Note: the PDK is modified. The flow below ran on ASAP7 with modified .lib files, in which the cells' delays, pin capacitances and power were randomly rescaled. The results are therefore not those of the original ASAP7. The other PDK files (.lef, .gds, wire RC) are unchanged.

==> config.mk <==
export PLATFORM = asap7
export DESIGN_NAME = alu_issue_buf
export DESIGN_NICKNAME = d
export VERILOG_FILES = /design/src/rtl/alu_issue_buf.sv
export SDC_FILE = /design/constraint.sdc
export NUM_CORES = 1
export LEC_CHECK = 0
export BUFFER_PORTS_ARGS = -buffer_cell BUFx2_ASAP7_75t_R
export CORE_MARGIN = 1
export CORE_UTILIZATION = 40
export CORNER = TC
export DETAILED_ROUTE_END_ITERATION = 6
export PLACE_DENSITY_LB_ADDON = 0.2
export SLEW_MARGIN = 20
export SYNTH_ARGS = -nofsm -noshare
export SYNTH_HDL_FRONTEND = slang
export SYNTH_SLANG_ARGS = --single-unit
export TC_NLDM_LIB_FILES = /design/modified/asap7sc7p5t_AO_RVT_TT_nldm_211120.lib /design/modified/asap7sc7p5t_INVBUF_RVT_TT_nldm_220122.lib /design/modified/asap7sc7p5t_OA_RVT_TT_nldm_211120.lib /design/modified/asap7sc7p5t_SIMPLE_RVT_TT_nldm_211120.lib /design/modified/asap7sc7p5t_SEQ_RVT_TT_nldm_220123.lib
==> constraint.sdc <==
# times in ps, capacitances in fF
create_clock -name clk -period 240 [get_ports clk]
set_input_delay 12 -clock clk [delete_from_list [all_inputs] [get_ports clk]]
set_output_delay 12 -clock clk [all_outputs]
set_load 3 [all_outputs]
==> src/rtl/alu_issue_buf.sv <==
// Issue buffer feeding the alu: two-entry skid FIFO that forms ALU_Op1/ALU_Op2 at accept.
// Optional build macro ALU_ISSUE_FWD_EN enables writeback forwarding onto the source operands.
module alu_issue_buf #(
    parameter int WIDTH  = 32,
    parameter int CTRL_W = 3,
    parameter int ADDR_W = 5
) (
    input  logic              clk,
    input  logic              rst_n,
    input  logic              flush,
    input  logic              in_valid,
    output logic              in_ready,
    input  logic [ADDR_W-1:0] rs1_addr,
    input  logic [ADDR_W-1:0] rs2_addr,
    input  logic [WIDTH-1:0]  rs1_data,
    input  logic [WIDTH-1:0]  rs2_data,
    input  logic [WIDTH-1:0]  imm,
    input  logic              ALUsrc,
    input  logic [CTRL_W-1:0] ALUctrl_in,
    input  logic [ADDR_W-1:0] rd_in,
    input  logic              fwd_valid,
    input  logic [ADDR_W-1:0] fwd_rd,
    input  logic [WIDTH-1:0]  fwd_data,
    output logic              out_valid,
    input  logic              out_ready,
    output logic [WIDTH-1:0]  ALU_Op1,
    output logic [WIDTH-1:0]  ALU_Op2,
    output logic [CTRL_W-1:0] ALUctrl,
    output logic [ADDR_W-1:0] rd_out
);

    localparam int PW = 2 * WIDTH + CTRL_W + ADDR_W;

    typedef enum logic [1:0] {
        ST_EMPTY = 2'd0,
        ST_ONE   = 2'd1,
        ST_FULL  = 2'd2
    } state_t;

    state_t            state_r;
    state_t            state_s;
    logic [PW-1:0]     head_r;
    logic [PW-1:0]     skid_r;
    logic [PW-1:0]     new_s;
    logic              out_valid_r;
    logic              in_ready_r;
    logic              accept_s;
    logic              consume_s;
    logic              head_new_s;
    logic              head_skid_s;
    logic              skid_new_s;
    logic [WIDTH-1:0]  src1_s;
    logic [WIDTH-1:0]  src2_s;
    logic [WIDTH-1:0]  op2_s;

    assign accept_s  = in_valid & in_ready_r;
    assign consume_s = out_valid_r & out_ready;

`ifndef ALU_ISSUE_FWD_EN
    logic unused_fwd_s;
    assign unused_fwd_s = ^{fwd_valid, fwd_rd, fwd_data, rs1_addr, rs2_addr};
`endif

    // Source operand resolution and Op2 mux for the incoming op
    always_comb begin
        src1_s = rs1_data;
        src2_s = rs2_data;
        op2_s  = rs2_data;
`ifdef ALU_ISSUE_FWD_EN
        // Register x0 is hardwired, so a writeback to it never forwards.
        if (fwd_valid && (fwd_rd == rs1_addr) && (rs1_addr != {ADDR_W{1'b0}})) begin
            src1_s = fwd_data;
        end else begin
            src1_s = rs1_data;
        end
        if (fwd_valid && (fwd_rd == rs2_addr) && (rs2_addr != {ADDR_W{1'b0}})) begin
            src2_s = fwd_data;
        end else begin
            src2_s = rs2_data;
        end
`endif
        if (ALUsrc) begin
            op2_s = imm;
        end else begin
            op2_s = src2_s;
        end
    end

    assign new_s = {src1_s, op2_s, ALUctrl_in, rd_in};

    // Next-state logic; flush overrides any accept or consume
    always_comb begin
        state_s = state_r;
        if (flush) begin
            state_s = ST_EMPTY;
        end else begin
            case (state_r)
                ST_EMPTY: state_s = accept_s ? ST_ONE : ST_EMPTY;
                ST_ONE: begin
                    if (accept_s && !consume_s) begin
                        state_s = ST_FULL;
                    end else if (!accept_s && consume_s) begin
                        state_s = ST_EMPTY;
                    end else begin
                        state_s = ST_ONE;
                    end
                end
                ST_FULL:  state_s = consume_s ? ST_ONE : ST_FULL;
                default:  state_s = ST_EMPTY;
            endcase
        end
    end

    // Payload load enables derived from the current state
    always_comb begin
        head_new_s  = 1'b0;
        head_skid_s = 1'b0;
        skid_new_s  = 1'b0;
        if (flush) begin
            head_new_s  = 1'b0;
            head_skid_s = 1'b0;
            skid_new_s  = 1'b0;
        end else begin
            case (state_r)
                ST_EMPTY: head_new_s = accept_s;
                ST_ONE: begin
                    head_new_s = accept_s & consume_s;
                    skid_new_s = accept_s & ~consume_s;
                end
                ST_FULL:  head_skid_s = consume_s;
                default: begin
                    head_new_s  = 1'b0;
                    head_skid_s = 1'b0;
                    skid_new_s  = 1'b0;
                end
            endcase
        end
    end

    // State register with registered handshake flags
    always_ff @(posedge clk or negedge rst_n) begin
        if (!rst_n) begin
            state_r     <= ST_EMPTY;
            out_valid_r <= 1'b0;
            in_ready_r  <= 1'b1;
        end else begin
            state_r     <= state_s;
            out_valid_r <= (state_s != ST_EMPTY);
            in_ready_r  <= (state_s != ST_FULL);
        end
    end

    // Head and skid payload registers
    always_ff @(posedge clk or negedge rst_n) begin
        if (!rst_n) begin
            head_r <= {PW{1'b0}};
            skid_r <= {PW{1'b0}};
        end else begin
            if (head_new_s) begin
                head_r <= new_s;
            end else if (head_skid_s) begin
                head_r <= skid_r;
            end else begin
                head_r <= head_r;
            end
            if (skid_new_s) begin
                skid_r <= new_s;
            end else begin
                skid_r <= skid_r;
            end
        end
    end

    assign out_valid = out_valid_r;
    assign in_ready  = in_ready_r;
    assign {ALU_Op1, ALU_Op2, ALUctrl, rd_out} = head_r;

endmodule

==> asap7_excerpts/config.mk <==
# Excerpt of asap7/config.mk
# A value set with ?= is a default, which the design's own settings replace.
export DONT_USE_CELLS          = *x1p*_ASAP7* *xp*_ASAP7*
export DONT_USE_CELLS          += SDF* ICG*
export IO_PLACER_H             ?= M4
export IO_PLACER_V             ?= M5
export PLACE_DENSITY ?= 0.60
export MIN_ROUTING_LAYER       ?= M2
export MIN_CLK_ROUTING_LAYER   ?= M4
export MAX_ROUTING_LAYER       ?= M7
==> asap7_excerpts/tech.lef <==
# Excerpt of asap7/lef/asap7_tech_1x_201209.lef
LAYER M1
  TYPE ROUTING ;
  DIRECTION VERTICAL ;
  PITCH 0.036 ;
  WIDTH 0.018 ;
END M1
LAYER M2
  TYPE ROUTING ;
  DIRECTION HORIZONTAL ;
  WIDTH 0.018 ;
  PITCH 0.045 0.036 ;
END M2
LAYER M3
  TYPE ROUTING ;
  DIRECTION VERTICAL ;
  PITCH 0.036 ;
  WIDTH 0.018 ;
END M3
LAYER M4
  TYPE ROUTING ;
  DIRECTION HORIZONTAL ;
  PITCH 0.048 ;
  WIDTH 0.024 ;
END M4
LAYER M5
  TYPE ROUTING ;
  DIRECTION VERTICAL ;
  PITCH 0.048 ;
  WIDTH 0.024 ;
END M5
LAYER M6
  TYPE ROUTING ;
  DIRECTION HORIZONTAL ;
  PITCH 0.064 ;
  WIDTH 0.032 ;
END M6
LAYER M7
  TYPE ROUTING ;
  DIRECTION VERTICAL ;
  PITCH 0.064 ;
  WIDTH 0.032 ;
  TYPE ROUTING ;
  DIRECTION VERTICAL ;
END M7
# Excerpt of asap7/lef/asap7sc7p5t_28_R_1x_220121a.lef
SITE asap7sc7p5t
  CLASS CORE ;
  SIZE 0.054 BY 0.270 ;
END asap7sc7p5t
==> asap7_excerpts/setRC.tcl <==
# Excerpt of asap7/setRC.tcl
# kohm/um and fF/um, for estimates until the routed wires are extracted.
set_layer_rc -layer M2 -resistance 4.62311E-02 -capacitance 1.84542E-01
set_layer_rc -layer M3 -resistance 3.63251E-02 -capacitance 1.53955E-01
set_layer_rc -layer M4 -resistance 2.03083E-02 -capacitance 1.89434E-01
set_layer_rc -layer M5 -resistance 1.93005E-02 -capacitance 1.71593E-01
set_layer_rc -layer M6 -resistance 1.18619E-02 -capacitance 1.76146E-01
set_layer_rc -layer M7 -resistance 1.25311E-02 -capacitance 1.47030E-01
set_wire_rc -signal -resistance 3.23151E-02 -capacitance 1.73323E-01
set_wire_rc -clock -resistance 5.13971E-02 -capacitance 1.44549E-01
==> asap7_excerpts/modified/cells.lib <==
/* modified .lib (not the original values) */
/* An excerpt, not the whole library; the values are the modified ones that the flow read. It holds,
   for a selection of cell families, the type with the most instances after synthesis (run 1). It
   also covers part of the worst setup path after layout (run 1). Delay tables are given for some
   arcs of that path, cut to the rows and columns near its slews and loads. Where several tables fit
   an arc's edges, the slowest sets its delay; tables that set no delay on this path are left out.
   Further tables are examples, with their first few index points only. All files have the units and
   conditions of the first. Other cells, attributes and tables are omitted. */
/* /design/modified/asap7sc7p5t_AO_RVT_TT_nldm_211120.lib (modified) */
library (asap7sc7p5t_AO_RVT_TT_nldm_211120) {
  delay_model : table_lookup;
  capacitive_load_unit (1,ff);
  leakage_power_unit : "1pW";
  time_unit : "1ps";
  voltage_unit : "1V";
  nom_voltage : 0.7;
  lu_table_template (delay_template_7x7_x1) {
    variable_1 : input_net_transition;
    variable_2 : total_output_net_capacitance;
  }
  power_lut_template (power_template_7x7_x1) {
    variable_1 : input_transition_time;
    variable_2 : total_output_net_capacitance;
  }
  cell (AO21x1_ASAP7_75t_R) {
    area : 0.08748;
    leakage_power () {
      value : 128.613;
    }
    pin (Y) {
      direction : output;
      function : "(A1 * A2) + (B)";
      max_capacitance : 46.08;
      internal_power () {
        related_pin : "B";
        when : "(!A1 * !A2)";
        rise_power (power_template_7x7_x1) {
          index_1 ("5, 10");
          index_2 ("0.72, 1.44");
          values ( \
            "0.128361, 0.13351", \
            "0.123078, 0.127936" \
          );
        }
      }
    }
    pin (A1) {
      direction : input;
      capacitance : 0.728393;
      rise_capacitance : 0.728393;
      fall_capacitance : 0.717197;
    }
    pin (A2) {
      direction : input;
      capacitance : 0.746726;
      rise_capacitance : 0.746726;
      fall_capacitance : 0.746189;
    }
    pin (B) {
      direction : input;
      capacitance : 0.747665;
      rise_capacitance : 0.739508;
      fall_capacitance : 0.747665;
    }
  }
  cell (AO32x1_ASAP7_75t_R) {
    area : 0.11664;
    pin (Y) {
      direction : output;
      function : "(A1 * A2 * A3) + (B1 * B2)";
      max_capacitance : 46.08;
      timing () {
        related_pin : "B1";
        timing_sense : positive_unate;
        timing_type : combinational;
        when : "(A1 * A2 * !A3 * B2)";
        cell_rise (delay_template_7x7_x1) {
          index_1 ("20, 40");
          index_2 ("0.72, 1.44");
          values ( \
            "24.1937, 27.6461", \
            "29.1077, 32.6287" \
          );
        }
      }
    }
    pin (A1) {
      direction : input;
      capacitance : 0.658143;
      rise_capacitance : 0.653049;
      fall_capacitance : 0.658143;
    }
    pin (A2) {
      direction : input;
      capacitance : 0.546102;
      rise_capacitance : 0.546102;
      fall_capacitance : 0.541268;
    }
    pin (A3) {
      direction : input;
      capacitance : 0.609578;
      rise_capacitance : 0.609578;
      fall_capacitance : 0.603977;
    }
    pin (B1) {
      direction : input;
      capacitance : 0.580397;
      rise_capacitance : 0.580397;
      fall_capacitance : 0.580378;
    }
    pin (B2) {
      direction : input;
      capacitance : 0.525484;
      rise_capacitance : 0.525484;
      fall_capacitance : 0.518071;
    }
  }
}
/* /design/modified/asap7sc7p5t_INVBUF_RVT_TT_nldm_220122.lib (modified) */
library (asap7sc7p5t_INVBUF_RVT_TT_nldm_211120) {
  lu_table_template (delay_template_7x7_x1) {
    variable_1 : input_net_transition;
    variable_2 : total_output_net_capacitance;
  }
  cell (BUFx2_ASAP7_75t_R) {
    area : 0.0729;
    leakage_power () {
      value : 188.268;
    }
    pin (Y) {
      direction : output;
      function : "A";
      max_capacitance : 92.16;
    }
    pin (A) {
      direction : input;
      capacitance : 0.630449;
      rise_capacitance : 0.630449;
      fall_capacitance : 0.630391;
    }
  }
  cell (BUFx3_ASAP7_75t_R) {
    area : 0.08748;
    pin (Y) {
      direction : output;
      function : "A";
      max_capacitance : 92.16;
      timing () {
        related_pin : "A";
        timing_sense : positive_unate;
        timing_type : combinational;
        cell_fall (delay_template_7x7_x1) {
          index_1 ("20, 40");
          index_2 ("1.44, 2.88");
          values ( \
            "19.8203, 21.8128", \
            "25.4057, 27.5018" \
          );
        }
      }
    }
    pin (A) {
      direction : input;
      capacitance : 0.742916;
      rise_capacitance : 0.742916;
      fall_capacitance : 0.742888;
    }
  }
  cell (INVx1_ASAP7_75t_R) {
    area : 0.04374;
    leakage_power () {
      value : 53.7167;
    }
    pin (Y) {
      direction : output;
      function : "!A";
      max_capacitance : 46.08;
      timing () {
        related_pin : "A";
        timing_sense : negative_unate;
        timing_type : combinational;
        cell_rise (delay_template_7x7_x1) {
          index_1 ("5, 10, 20");
          index_2 ("0.72, 1.44, 2.88");
          values ( \
            "5.52572, 7.873, 12.4604", \
            "6.95949, 9.29272, 13.8503", \
            "9.27456, 12.2149, 16.9317" \
          );
        }
      }
    }
    pin (A) {
      direction : input;
      capacitance : 0.787309;
      rise_capacitance : 0.787309;
      fall_capacitance : 0.786952;
    }
  }
}
/* /design/modified/asap7sc7p5t_OA_RVT_TT_nldm_211120.lib (modified) */
library (asap7sc7p5t_OA_RVT_TT_nldm_211120) {
  lu_table_template (delay_template_7x7_x1) {
    variable_1 : input_net_transition;
    variable_2 : total_output_net_capacitance;
  }
  cell (OA21x2_ASAP7_75t_R) {
    area : 0.10206;
    leakage_power () {
      value : 152.927;
    }
    pin (Y) {
      direction : output;
      function : "(A1 * B) + (A2 * B)";
      max_capacitance : 92.16;
      timing () {
        related_pin : "A1";
        timing_sense : positive_unate;
        timing_type : combinational;
        cell_rise (delay_template_7x7_x1) {
          index_1 ("5, 10, 20");
          index_2 ("1.44, 2.88, 5.76");
          values ( \
            "28.1868, 33.115, 41.6688", \
            "30.2191, 35.144, 43.6872", \
            "34.6428, 39.4929, 48.0511" \
          );
        }
      }
    }
    pin (A1) {
      direction : input;
      capacitance : 0.776558;
      rise_capacitance : 0.766003;
      fall_capacitance : 0.776558;
    }
    pin (A2) {
      direction : input;
      capacitance : 0.818847;
      rise_capacitance : 0.817494;
      fall_capacitance : 0.818847;
    }
    pin (B) {
      direction : input;
      capacitance : 0.801716;
      rise_capacitance : 0.801716;
      fall_capacitance : 0.791155;
    }
  }
}
/* /design/modified/asap7sc7p5t_SIMPLE_RVT_TT_nldm_211120.lib (modified) */
library (asap7sc7p5t_SIMPLE_RVT_TT_nldm_211120) {
  lu_table_template (delay_template_7x7_x1) {
    variable_1 : input_net_transition;
    variable_2 : total_output_net_capacitance;
  }
  power_lut_template (power_template_7x7_x1) {
    variable_1 : input_transition_time;
    variable_2 : total_output_net_capacitance;
  }
  cell (AND2x2_ASAP7_75t_R) {
    area : 0.08748;
    leakage_power () {
      value : 121.327;
    }
    pin (Y) {
      direction : output;
      function : "(A * B)";
      max_capacitance : 92.16;
      timing () {
        related_pin : "A";
        timing_sense : positive_unate;
        timing_type : combinational;
        cell_rise (delay_template_7x7_x1) {
          index_1 ("5, 10, 20");
          index_2 ("1.44, 2.88");
          values ( \
            "22.5648, 26.7258", \
            "23.9714, 28.1198", \
            "26.6522, 30.7934" \
          );
        }
      }
    }
    pin (A) {
      direction : input;
      capacitance : 0.608991;
      rise_capacitance : 0.608991;
      fall_capacitance : 0.59233;
    }
    pin (B) {
      direction : input;
      capacitance : 0.663166;
      rise_capacitance : 0.662791;
      fall_capacitance : 0.663166;
    }
  }
  cell (NAND2x1_ASAP7_75t_R) {
    area : 0.08748;
    leakage_power () {
      value : 80.2872;
    }
    pin (Y) {
      direction : output;
      function : "(!A) + (!B)";
      max_capacitance : 46.08;
      timing () {
        related_pin : "B";
        timing_sense : negative_unate;
        timing_type : combinational;
        cell_rise (delay_template_7x7_x1) {
          index_1 ("20, 40");
          index_2 ("0.72, 1.44, 2.88");
          values ( \
            "16.3693, 20.6393, 27.8613", \
            "21.8644, 27.6901, 36.76" \
          );
        }
      }
      internal_power () {
        related_pin : "B";
        rise_power (power_template_7x7_x1) {
          index_1 ("5, 10, 20");
          index_2 ("0.72, 1.44, 2.88");
          values ( \
            "0.170628, 0.177415, 0.182912", \
            "0.163915, 0.169233, 0.175384", \
            "0.157274, 0.161321, 0.16745" \
          );
        }
      }
    }
    pin (A) {
      direction : input;
      capacitance : 1.32685;
      rise_capacitance : 1.32685;
      fall_capacitance : 1.27832;
    }
    pin (B) {
      direction : input;
      capacitance : 1.32704;
      rise_capacitance : 1.32505;
      fall_capacitance : 1.32704;
    }
  }
  cell (NOR2x1_ASAP7_75t_R) {
    area : 0.08748;
    leakage_power () {
      value : 125.556;
    }
    pin (Y) {
      direction : output;
      function : "(!A * !B)";
      max_capacitance : 46.08;
      timing () {
        related_pin : "A";
        timing_sense : negative_unate;
        timing_type : combinational;
        cell_rise (delay_template_7x7_x1) {
          index_1 ("5, 10");
          index_2 ("0.72, 1.44, 2.88");
          values ( \
            "7.97669, 10.388, 15.1384", \
            "9.26898, 11.6994, 16.4744" \
          );
        }
      }
    }
    pin (A) {
      direction : input;
      capacitance : 1.02139;
      rise_capacitance : 0.983018;
      fall_capacitance : 1.02139;
    }
    pin (B) {
      direction : input;
      capacitance : 1.03752;
      rise_capacitance : 1.03752;
      fall_capacitance : 1.035;
    }
  }
  cell (OR5x1_ASAP7_75t_R) {
    area : 0.11664;
    leakage_power () {
      value : 55.3119;
    }
    pin (Y) {
      direction : output;
      function : "(A) + (B) + (C) + (D) + (E)";
      max_capacitance : 46.08;
      timing () {
        related_pin : "B";
        timing_sense : positive_unate;
        timing_type : combinational;
        cell_fall (delay_template_7x7_x1) {
          index_1 ("5, 10");
          index_2 ("0.72, 1.44, 2.88, 5.76");
          values ( \
            "47.5436, 52.8726, 61.4524, 75.4579", \
            "48.7875, 54.1482, 62.6916, 76.7132" \
          );
        }
      }
    }
    pin (A) {
      direction : input;
      capacitance : 0.630326;
      rise_capacitance : 0.630326;
      fall_capacitance : 0.628662;
    }
    pin (B) {
      direction : input;
      capacitance : 0.572994;
      rise_capacitance : 0.55895;
      fall_capacitance : 0.572994;
    }
    pin (C) {
      direction : input;
      capacitance : 0.570967;
      rise_capacitance : 0.556521;
      fall_capacitance : 0.570967;
    }
    pin (D) {
      direction : input;
      capacitance : 0.571736;
      rise_capacitance : 0.55759;
      fall_capacitance : 0.571736;
    }
    pin (E) {
      direction : input;
      capacitance : 0.617252;
      rise_capacitance : 0.602081;
      fall_capacitance : 0.617252;
    }
  }
  cell (TIEHIx1_ASAP7_75t_R) {
    area : 0.04374;
    leakage_power () {
      value : 0.771613;
    }
    pin (H) {
      direction : output;
      function : "1";
    }
  }
}
/* /design/modified/asap7sc7p5t_SEQ_RVT_TT_nldm_220123.lib (modified) */
library (asap7sc7p5t_SEQ_RVT_TT_nldm_220123) {
  lu_table_template (delay_template_7x7) {
    variable_1 : input_net_transition;
    variable_2 : total_output_net_capacitance;
  }
  power_lut_template (passive_power_template_7x1) {
    variable_1 : input_transition_time;
  }
  cell (DFFASRHQNx1_ASAP7_75t_R) {
    area : 0.37908;
    leakage_power () {
      value : 213.531;
    }
    pin (QN) {
      direction : output;
      function : "IQN";
      max_capacitance : 46.08;
      timing () {
        related_pin : "CLK";
        timing_sense : non_unate;
        timing_type : rising_edge;
        cell_fall (delay_template_7x7) {
          index_1 ("10, 20, 40");
          index_2 ("0.72, 1.44");
          values ( \
            "56.7292, 62.8508", \
            "60.2545, 66.3777", \
            "66.1954, 72.326" \
          );
        }
      }
    }
    pin (CLK) {
      direction : input;
      capacitance : 0.45827;
      rise_capacitance : 0.45827;
      fall_capacitance : 0.456485;
      internal_power () {
        when : "(!D * !RESETN * !SETN * !QN)";
        rise_power (passive_power_template_7x1) {
          index_1 ("5, 10");
          values ( \
            "0.232302, 0.229774" \
          );
        }
      }
    }
    pin (D) {
      direction : input;
      capacitance : 0.556062;
      rise_capacitance : 0.556062;
      fall_capacitance : 0.553167;
    }
    pin (RESETN) {
      direction : input;
      capacitance : 0.732392;
      rise_capacitance : 0.732392;
      fall_capacitance : 0.729951;
    }
    pin (SETN) {
      direction : input;
      capacitance : 1.06866;
      rise_capacitance : 1.06647;
      fall_capacitance : 1.06866;
    }
    ff (IQN,IQNN) {
      clear : "!SETN";
      clocked_on : "CLK";
      next_state : "!D";
      preset : "!RESETN";
    }
  }
}
The following results are with the modified .lib, not the original.
# --- The excerpt's cells in the synthesized netlist (run 1) ---
synth_cell_usage:
  columns: ["cell_type", "count", "area_um2"]
  rows:
  - ["DFFASRHQNx1", 148, 56.104]
  - ["INVx1", 111, 4.855]
  - ["AO21x1", 106, 9.273]
  - ["NAND2x1", 73, 6.386]
  - ["AO32x1", 72, 8.398]
  - ["OA21x2", 37, 3.776]
  - ["BUFx2", 37, 2.697]
  - ["AND2x2", 35, 3.062]
  - ["BUFx3", 24, 2.100]
  - ["OR5x1", 1, 0.117]
  - ["NOR2x1", 1, 0.087]
  - ["TIEHIx1", 1, 0.044]
  - ["types not in the excerpt (10)", 134, 18.021]
  - ["total", 780, 114.920]

# --- Cell delays on the worst setup path of the routed design (run 1) ---
# Loads are pin plus wire capacitance. Wire resistance can move a delay away from a plain table lookup.
layout_path_start:
  path_type: "register to register"
  launch_clock_arrival_ps: 79.4
layout_path_arcs:
  columns: ["cell_type", "arc", "edges", "input_wire_delay_ps", "in_slew_ps", "load_cap_fF", "arc_delay_ps"]
  rows:
  - ["DFFASRHQNx1", "CLK->QN", "rise->fall", 0.0, 13.9, 1.00, 60.5]
  - ["BUFx3", "A->Y", "fall->fall", 0.1, 24.6, 2.30, 22.3]
  - ["OR5x1", "B->Y", "fall->fall", 0.2, 9.3, 2.42, 59.7]
  - ["BUFx6f", "A->Y", "fall->fall", 0.1, 34.2, 15.16, 29.3]
  - ["BUFx6f", "A->Y", "fall->fall", 1.4, 22.5, 13.98, 23.8]
  - ["NAND2x1", "B->Y", "fall->rise", 5.4, 26.8, 0.84, 19.0]
  - ["AO32x1", "B1->Y", "rise->rise", 0.1, 25.0, 0.61, 24.9]
layout_capture:
  arrival_time_ps: 326.1
  required_time_ps: 301.7
  setup_slack_ps: -24.4

The following results are with the modified .lib, not the original.
==> results of run 1 <==
cell families (layout without fill, tap and decap cells):
logic type	count (synthesis)	count (layout)	synth area share
compound gates	328	328	0.320
buf+inv	189	718	0.104
flops	148	148	0.488
simple gates	114	114	0.0878
other cells	1	148	0.000381
worst max path at each step:
stage,from,to,depth (start not counted)
2_1_floorplan,state_r[0],head_r[0],6
3_3_place_gp,state_r[1],head_r[4],6
3_5_place_dp,state_r[1],head_r[40],6
4_1_cts,state_r[1],head_r[22],8
5_1_grt,state_r[1],head_r[47],6
6_report,state_r[1],head_r[51],6
placed cells by master, fill, tap and decap left out, types with 2 or more instances in the layout:
cell type,synthesis,final
BUFx2,37,460
DFFASRHQNx1,148,148
TIEHIx1,1,148
INVx1,111,111
AO21x1,106,105
AOI22x1,72,72
AO32x1,72,72
NAND2x1,73,62
BUFx6f,13,49
BUFx3,24,40
AOI21x1,39,39
OA21x2,37,37
AND2x2,35,34
BUFx10,0,17
BUFx12f,0,17
NAND2x2,1,12
BUFx16f,0,6
BUFx4f,1,5
INVx2,1,4
OAI21x1,2,2
AND4x2,0,2
BUFx4,0,2
BUFx8,0,2
state kept, by name, indices dropped and copies added (netlist names):
register   cells
skid_r        72
state_r        2
head_r        72
in_ready       1
out_valid      1
stage by stage:
step | hold slack (ps) | instance area (µm²)
floorplan | -16.0 | 123
global placement | 33.3 | 142
detailed placement | 30.0 | 142
CTS | -24.4 | 171
global route | 0.118 | 175
finish | 1.19 | 175
layer usage:
layer	part of all wire	wire length, µm	vias up
M6	0	0	0
M4	0.099	292	92
M1	-	-	3891
M5	0.030	90	0
M7	0	0	-
M2	0.38	1120	5550
M3	0.49	1460	600
power breakdown:
| group | internal [mW] | total (mW) | switching [mW] |
|---|---|---|---|
| logic | 0.651 | 1.27 | 0.617 |
| registers | 0.940 | 1.24 | 0.304 |
| clock network | 0.394 | 0.718 | 0.323 |
| total | 1.99 | 3.23 | 1.25 |
critical path: stages, from the launching register on:
cell and delay, ps:
DFFASRHQNx1 60, BUFx3 22, OR5x1 60, BUFx6f 29, BUFx6f 24, NAND2x1 19, AO32x1 25
layout make-up:
| class | instances | area [µm²] | area share |
|---|---|---|---|
| Sequential cell | 148 | 56.1 | 0.321 |
| Timing Repair Buffer | 574 | 50.2 | 0.287 |
| Multi-Input combinational cell | 442 | 47.6 | 0.272 |
| Tie cell | 148 | 6.47 | 0.0370 |
| Clock buffer | 25 | 5.39 | 0.0308 |
| Inverter | 112 | 4.91 | 0.0281 |
| Tap cell | 124 | 3.62 | 0.0207 |
| Clock inverter | 7 | 0.554 | 0.00317 |
repair_timing:
action / CTS / global route
hold endpoints to repair: 199 / 17
pin swaps: 47 / 15
setup endpoints to repair: 146 / 147
hold buffers: 259 / 18
setup buffers: 6 / 8
resized for setup: 55 / 18
gates cloned: 9 / 3
==> flow_results.org, run 1 <==
** Timing
- Accumulated negative setup slack :: -2315 ps
- Setup violations remaining at the end of the flow were counted as 145.
- Min Tclk post-route :: 264 ps
- Max frequency :: 3.78 GHz
- Unrepaired setup endpoints after global routing :: yes
- The worst pin sits at a relative slew slack of 0.298.
- On the final layout, the worst clock skew is between 7 and 8 ps.
- Slew at the pin closest to its max-slew limit :: ~220 ps
- Total count of max-transition violations in the final report :: 0
- After layout, the worst setup slack is -24.4 ps.
- Number of hold-slack violations in the final timing report :: 0
- Dividing the final minimum period by the clock period gives 1.10.

** GRT
- M2 capacity usage during global routing :: 0.234
- After global routing, the most crowded layer is M2.
- GRT Overall Usage :: 0.0999
- The first global-routing pass estimated 4720 µm of wire.
- Global routing finished with a remaining overflow of 0.
- Pin count of the biggest net entering global routing :: slightly above 60
- M4 Resource Use GR :: 0.0327
- Via count of the first global-routing pass :: around 9.5k
- Grt M3 use :: 0.199

** Yosys
- The share of synthesized area in the top cell type comes to 0.488.
- Synth Cell Area :: between 100 and 150 µm²
- The share of the Yosys chip area taken by registers is 0.488.
- Most common library cells after synthesis :: 148 x DFFASRHQNx1, 111 x INVx1, 106 x AO21x1
- Synth area leader :: DFFASRHQNx1
- Number of warnings printed during yosys synthesis :: 1
- For this run, the leading register cell type out of synthesis is DFFASRHQNx1.
- Count of cell types in the netlist :: 22
- DFFASRHQNx1 is the most common cell in the netlist.
- Post-synthesis average cell area :: 0.147 µm²
- The synthesized design contains roughly 150 register bits.
- Post-Syn Instances :: 780
- Yosys attributes the largest share of cell area to DFFASRHQNx1 49%, AOI22x1 9.1%, AO21x1 8.1%, AO32x1 7.3%, NAND2x1 5.6%.
- Counting flops with an async set or reset pin after synthesis yields a share of 1.00.

** Routing
- In this run the remaining antenna-violating nets after routing total 0.
- Drt first-iter violations :: 280
- Dividing the detail-routed wire length by the instance count gives around 1.9 µm.
- The pre-antenna-repair detailed-routing pass consisted of 4 iterations.
- Drt drc :: 0
- Routed wire length :: slightly below 3000 µm
- Overall via count from detail_route :: between 10k and 15k
- Vias per std cell :: roughly 6.4

** Outcome
- Result of the run :: finished with violations
- Violated checks :: negative setup slack

** Floorplan
- The total area inside the core boundary comes to 283 µm².
- DIE HEIGHT :: around 19 µm
- In this run the horizontal extent of the chip is 18.9 µm.
- The initialized floorplan defines between 60 and 70 standard-cell rows.
- For this design the top-level I/O count stands at about 230.
- Total Die Area :: between 300 and 400 µm²
- Starting utilization of the core area :: 0.406

** Critical path
- Reg-to-Reg End :: head_r[51]
- Kind of start point of the critical path :: register
- Kind of critical path :: register to register
- Data arrival time of the worst path :: between 300 and 400 ps
- Required time worst endpoint :: between 300 and 400 ps
- Depth of the worst register-to-register path :: 6
- Startpoint of the worst register-to-register path :: state_r[1]
- In this run the worst path has a maximum fanout of 8.
- STA classifies the critical path endpoint as a register.
- Reg2reg setup slack :: -24 ps

** CTS
- No sink is reached through more buffers than the 2 on the longest clock path.
- Buffers inserted during clock tree synthesis total 17.
- Number of sinks handled by clock tree synthesis :: approximately 150
- TritonCTS built the clock tree.
- The clock tree synthesis step divided the H-tree into 4 levels.
- The clock reaches the later pin of the worst-skew pair after about 84 ps.
- Cell chosen for the clock root :: BUFx4
- Clock slew seen by the registers of the worst setup and hold paths :: 18 ps

** Finish
- Fraction of final layout cells with drive strength greater than 1 :: 0.477
- Final design utilization :: 0.618
- The layout has around 1.4k filler cells.
- Non-filler instance count after layout :: between 1.5k and 2k
- Diode count :: 0
- Compared with the post-synthesis result, the final layout area differs by 52.2%.
- After the last flow step, the layout net total stands at about 1.6k.

** Worst hold path
- Worst min-delay path class :: input pin to register
- Worst hold stages :: 5
- Beginning of the worst hold path :: imm[21]
- Hold EP :: head_r[29]

** Power and ir drop
- In this run the static leakage power is about 160 nW.
- Power consumption :: around 3.2 mW
- Across the VDD grid, the largest voltage drop is roughly 5.7 mV.
- Power spread over the standard cell area amounts to 18,500 mW/mm².

** Placement
- PortBufs :: between 150 and 200
- Number of cells after detailed placement :: between 1k and 1.5k
- The congestion estimate from routability-driven global placement came to about 0.53.
- The wire-length estimate of the detail-placed layout is ~1900 µm.
- DP Worst Slack :: -23.1 ps

** Job
- The tool flagged a number of max-cap violations equal to 0.
Note: power is estimated with default switching activity, not from simulation.
==> inputs of run 2 (changes only) <==
--- a/config.mk
+++ b/config.mk
@@ -10,7 +10,8 @@
 export CORE_UTILIZATION = 40
 export CORNER = TC
 export DETAILED_ROUTE_END_ITERATION = 6
-export PLACE_DENSITY_LB_ADDON = 0.2
+export MAX_ROUTING_LAYER = M5
+export PLACE_DENSITY = 0.75
 export SLEW_MARGIN = 20
 export SYNTH_ARGS = -nofsm -noshare
 export SYNTH_HDL_FRONTEND = slang
The following results are with the modified .lib, not the original.
==> run 2 against run 1 <==
The run still ends with negative setup slack unresolved. Total power fell by 0.89%. Combinational power increased by 3%. Worst setup slack lost 3.7 ps. Largest cell class unchanged.
==> flow_results.org, run 2 (same netlist as run 1, synthesis figures left out) <==
** Outcome
- The run finished, with violations left.
- Violated checks :: negative setup slack

** Critical path
- Required time worst endpoint :: approximately 300 ps
- Counting cells, the worst reg-to-reg path comes to 6.
- First element of the critical path :: state_r[1]
- Top fanout value on the critical path :: 7
- Worst setup EP type :: register
- Kind of critical path :: register to register
- The critical path goes through BUFx3, OR5x1, BUFx3, BUFx6f, NAND2x1, AO32x1.
- Counting stages on the worst path, the most repeated cell is BUFx3.
- The slowest stage of the critical path belongs to the cell OR5x1.
- Data arrival time of the worst path :: ~330 ps
- CP max stage delay :: between 60 and 70 ps
- The worst register-to-register path ends at head_r[57].
- For flop-to-flop paths, the worst setup slack is -28 ps.
- In this run the critical register-to-register path is launched from state_r[1].
- Kind of start point of the critical path :: register

** Placement
- Prior to clock tree synthesis, the placed netlist has a worst setup slack of -23.0 ps.
- After detailed placement, the total cell area comes to around 140 µm².
- PortBufs :: 183
- Final weighted congestion in routability-driven placement :: slightly below 0.6
- Number of cells after detailed placement :: around 1.3k
- Post-DP HPWL :: between 1500 and 2000 µm

** GRT
- Via count of the first global-routing pass :: roughly 9.9k
- Global-route wire length before repair :: 5120 µm
- GRT Overall Usage :: 0.144
- Entering global routing, the biggest net connects 49 pins.
- After global routing the overflow that remains totals 0.

** Routing
- After detailed routing, the total wire length is 3300 µm.
- Highest layer used for signal routing :: M5
- Wire segments on M4 add up to roughly 400 µm in the final route.
- Drt first-iter violations :: ~230
- The routed layout has roughly 11k vias.
- Total routed wire length on the M2 layer :: about 1100 µm
- The first TritonRoute pass finished after 4 iterations.
- Vias per std cell :: roughly 6.7
- After detailed routing, the M3 layer carries around 1700 µm of wire.
- Detail Route Antenna Nets :: 0
- Dividing the detail-routed wire length by the instance count gives just over 2 µm.
- After detailed routing, the number of remaining DRC violations is 0.

** Timing
- Headroom to the max-slew limit came out at 0.469.
- Min Hold Slack :: 3.22 ps
- Subtracting the final worst setup slack from the clock period gives roughly 270 ps.
- Setup violations remaining at the end of the flow were counted as about 150.
- Total count of max-transition violations in the final report :: 0
- Between clock sinks in the finished design, the worst skew comes to roughly 5.0 ps.
- For the pin with the worst max-slew slack, the measured transition is between 150 and 200 ps.
- Number of hold-slack violations in the final timing report :: 0
- In the finished design, the share of the clock period the worst path needs comes to 1.12.
- In the post-route analysis, the smallest setup slack over all paths is -28.1 ps.
- Accumulated negative setup slack :: -3016 ps
- For this run, the top clock speed supported by timing is between 3 and 4 GHz.
- Setup repair after global routing could not meet its margin everywhere.

** Finish
- Compared with the post-synthesis result, the final layout area differs by 54.6%.
- Post-route cell area :: between 150 and 200 µm²
- Registers with the highest flip-flop counts :: head_r: 72 flops, skid_r: 72 flops, state_r: 2 flops
- The top cell types in the final layout, fill and taps aside, are 454 x BUFx2, 148 x DFFASRHQNx1, 148 x TIEHIx1, 111 x INVx1, 105 x AO21x1.
- Commonest non-fill, non-tap cell in the layout :: BUFx2
- Area taken by flip-flops and latches :: about 56 µm²
- Fraction of final layout cells with drive strength greater than 1 :: 0.482
- Summing all multi-input logic gate instances after layout gives 47.7 µm².
- Fill cells in the final layout number 1,236.
- Nets :: between 1.5k and 2k
- For this run, the number of standard cells in the final layout without fillers is ~1.6k.
- Final design utilization :: 0.628
- The number of antenna diodes in the final layout is 0.

** Power and ir drop
- For this design the ratio of total power to cell area is about 18,000 mW/mm².
- IR analysis of the VDD net gives a maximum drop of between 5 and 6 mV.
- Overall power consumption after layout is estimated at around 3.2 mW.
- Leakage component of the power :: approximately 170 nW

** Worst hold path
- The worst hold path passes through 5 cells.
- Hold EP :: head_r[14]
- Worst min-delay path class :: input pin to register
- The startpoint identified for the worst hold timing path is imm[6].

** CTS
- After clock tree synthesis, the clock-pin slew on the worst setup and hold paths is ~16 ps.
- Total number of H-tree levels :: 4
- TritonCTS built the clock tree.
- Clock tree synthesis selected as its root buffer the cell BUFx4.
- Clock tree synthesis found a total of 148 sinks.
- The number of clock buffers added by TritonCTS is 17.
- Clk Latency, worst-skew pair :: roughly 80 ps
- Maximum number of buffers from clock root to sink :: 2

** Floorplan
- The total area inside the core boundary comes to approximately 280 µm².
- The initial utilization of the core area, before any placement, comes to 0.406.
- For this design the top-level I/O count stands at between 200 and 250.
- The die is roughly 19 µm tall.
- Placement Rows :: 62
- From left edge to right edge, the die measures approximately 19 µm.
- Total Die Area :: 359 µm²

** Job
- Number of max-cap violations :: 0
run 2: timing repair:
item                       CTS  global route
setup buffers               20             3
hold endpoints to repair   247             6
gates cloned                14             4
hold buffers               264             6
setup endpoints to repair  146           146
pin swaps                   45            27
gates resized for setup     56            17
run 2: cell type report:
class / count / share of cell area
clock inverter: 9 / 0.00328
clock buffer: 22 / 0.0252
sequential: 148 / 0.316
tie: 148 / 0.0364
tap: 124 / 0.0204
timing repair buffer: 589 / 0.303
multi-input combinational: 442 / 0.268
inverter: 112 / 0.0277
run 2: worst max path at each step:
| stage | endpoint | slack, ps | cells past startpoint |
|---|---|---|---|
| global placement | head_r[46] | -20 | 6 |
| finish | head_r[57] | -28 | 6 |
| global route | skid_r[40] | -35 | 6 |
| floorplan | head_r[0] | -25 | 6 |
| CTS | head_r[57] | -24 | 6 |
| detailed placement | head_r[5] | -23 | 6 |
run 2: routing by layer:
metal | vias to the layer above | track usage
M1 | 3920 | -
M2 | 5743 | 0.247
M3 | 844 | 0.231
M4 | 96 | 0.0344
M5 | 0 | 0.0269
M6 | 0 | -
M7 | - | -
run 2: report_power, final:
| part | total (mW) | internal, mW | switching [mW] |
|---|---|---|---|
| Sequential | 1.25 | 0.941 | 0.313 |
| Combinational | 1.31 | 0.675 | 0.638 |
| Clock | 0.635 | 0.327 | 0.308 |
| Total | 3.20 | 1.94 | 1.26 |
run 2: critical path, delay by kind of cell, from the launching register on:
family          cells  cell delay [ps]
buf+inv             3               82
flops               1               58
compound gates      1               27
simple gates        2               78
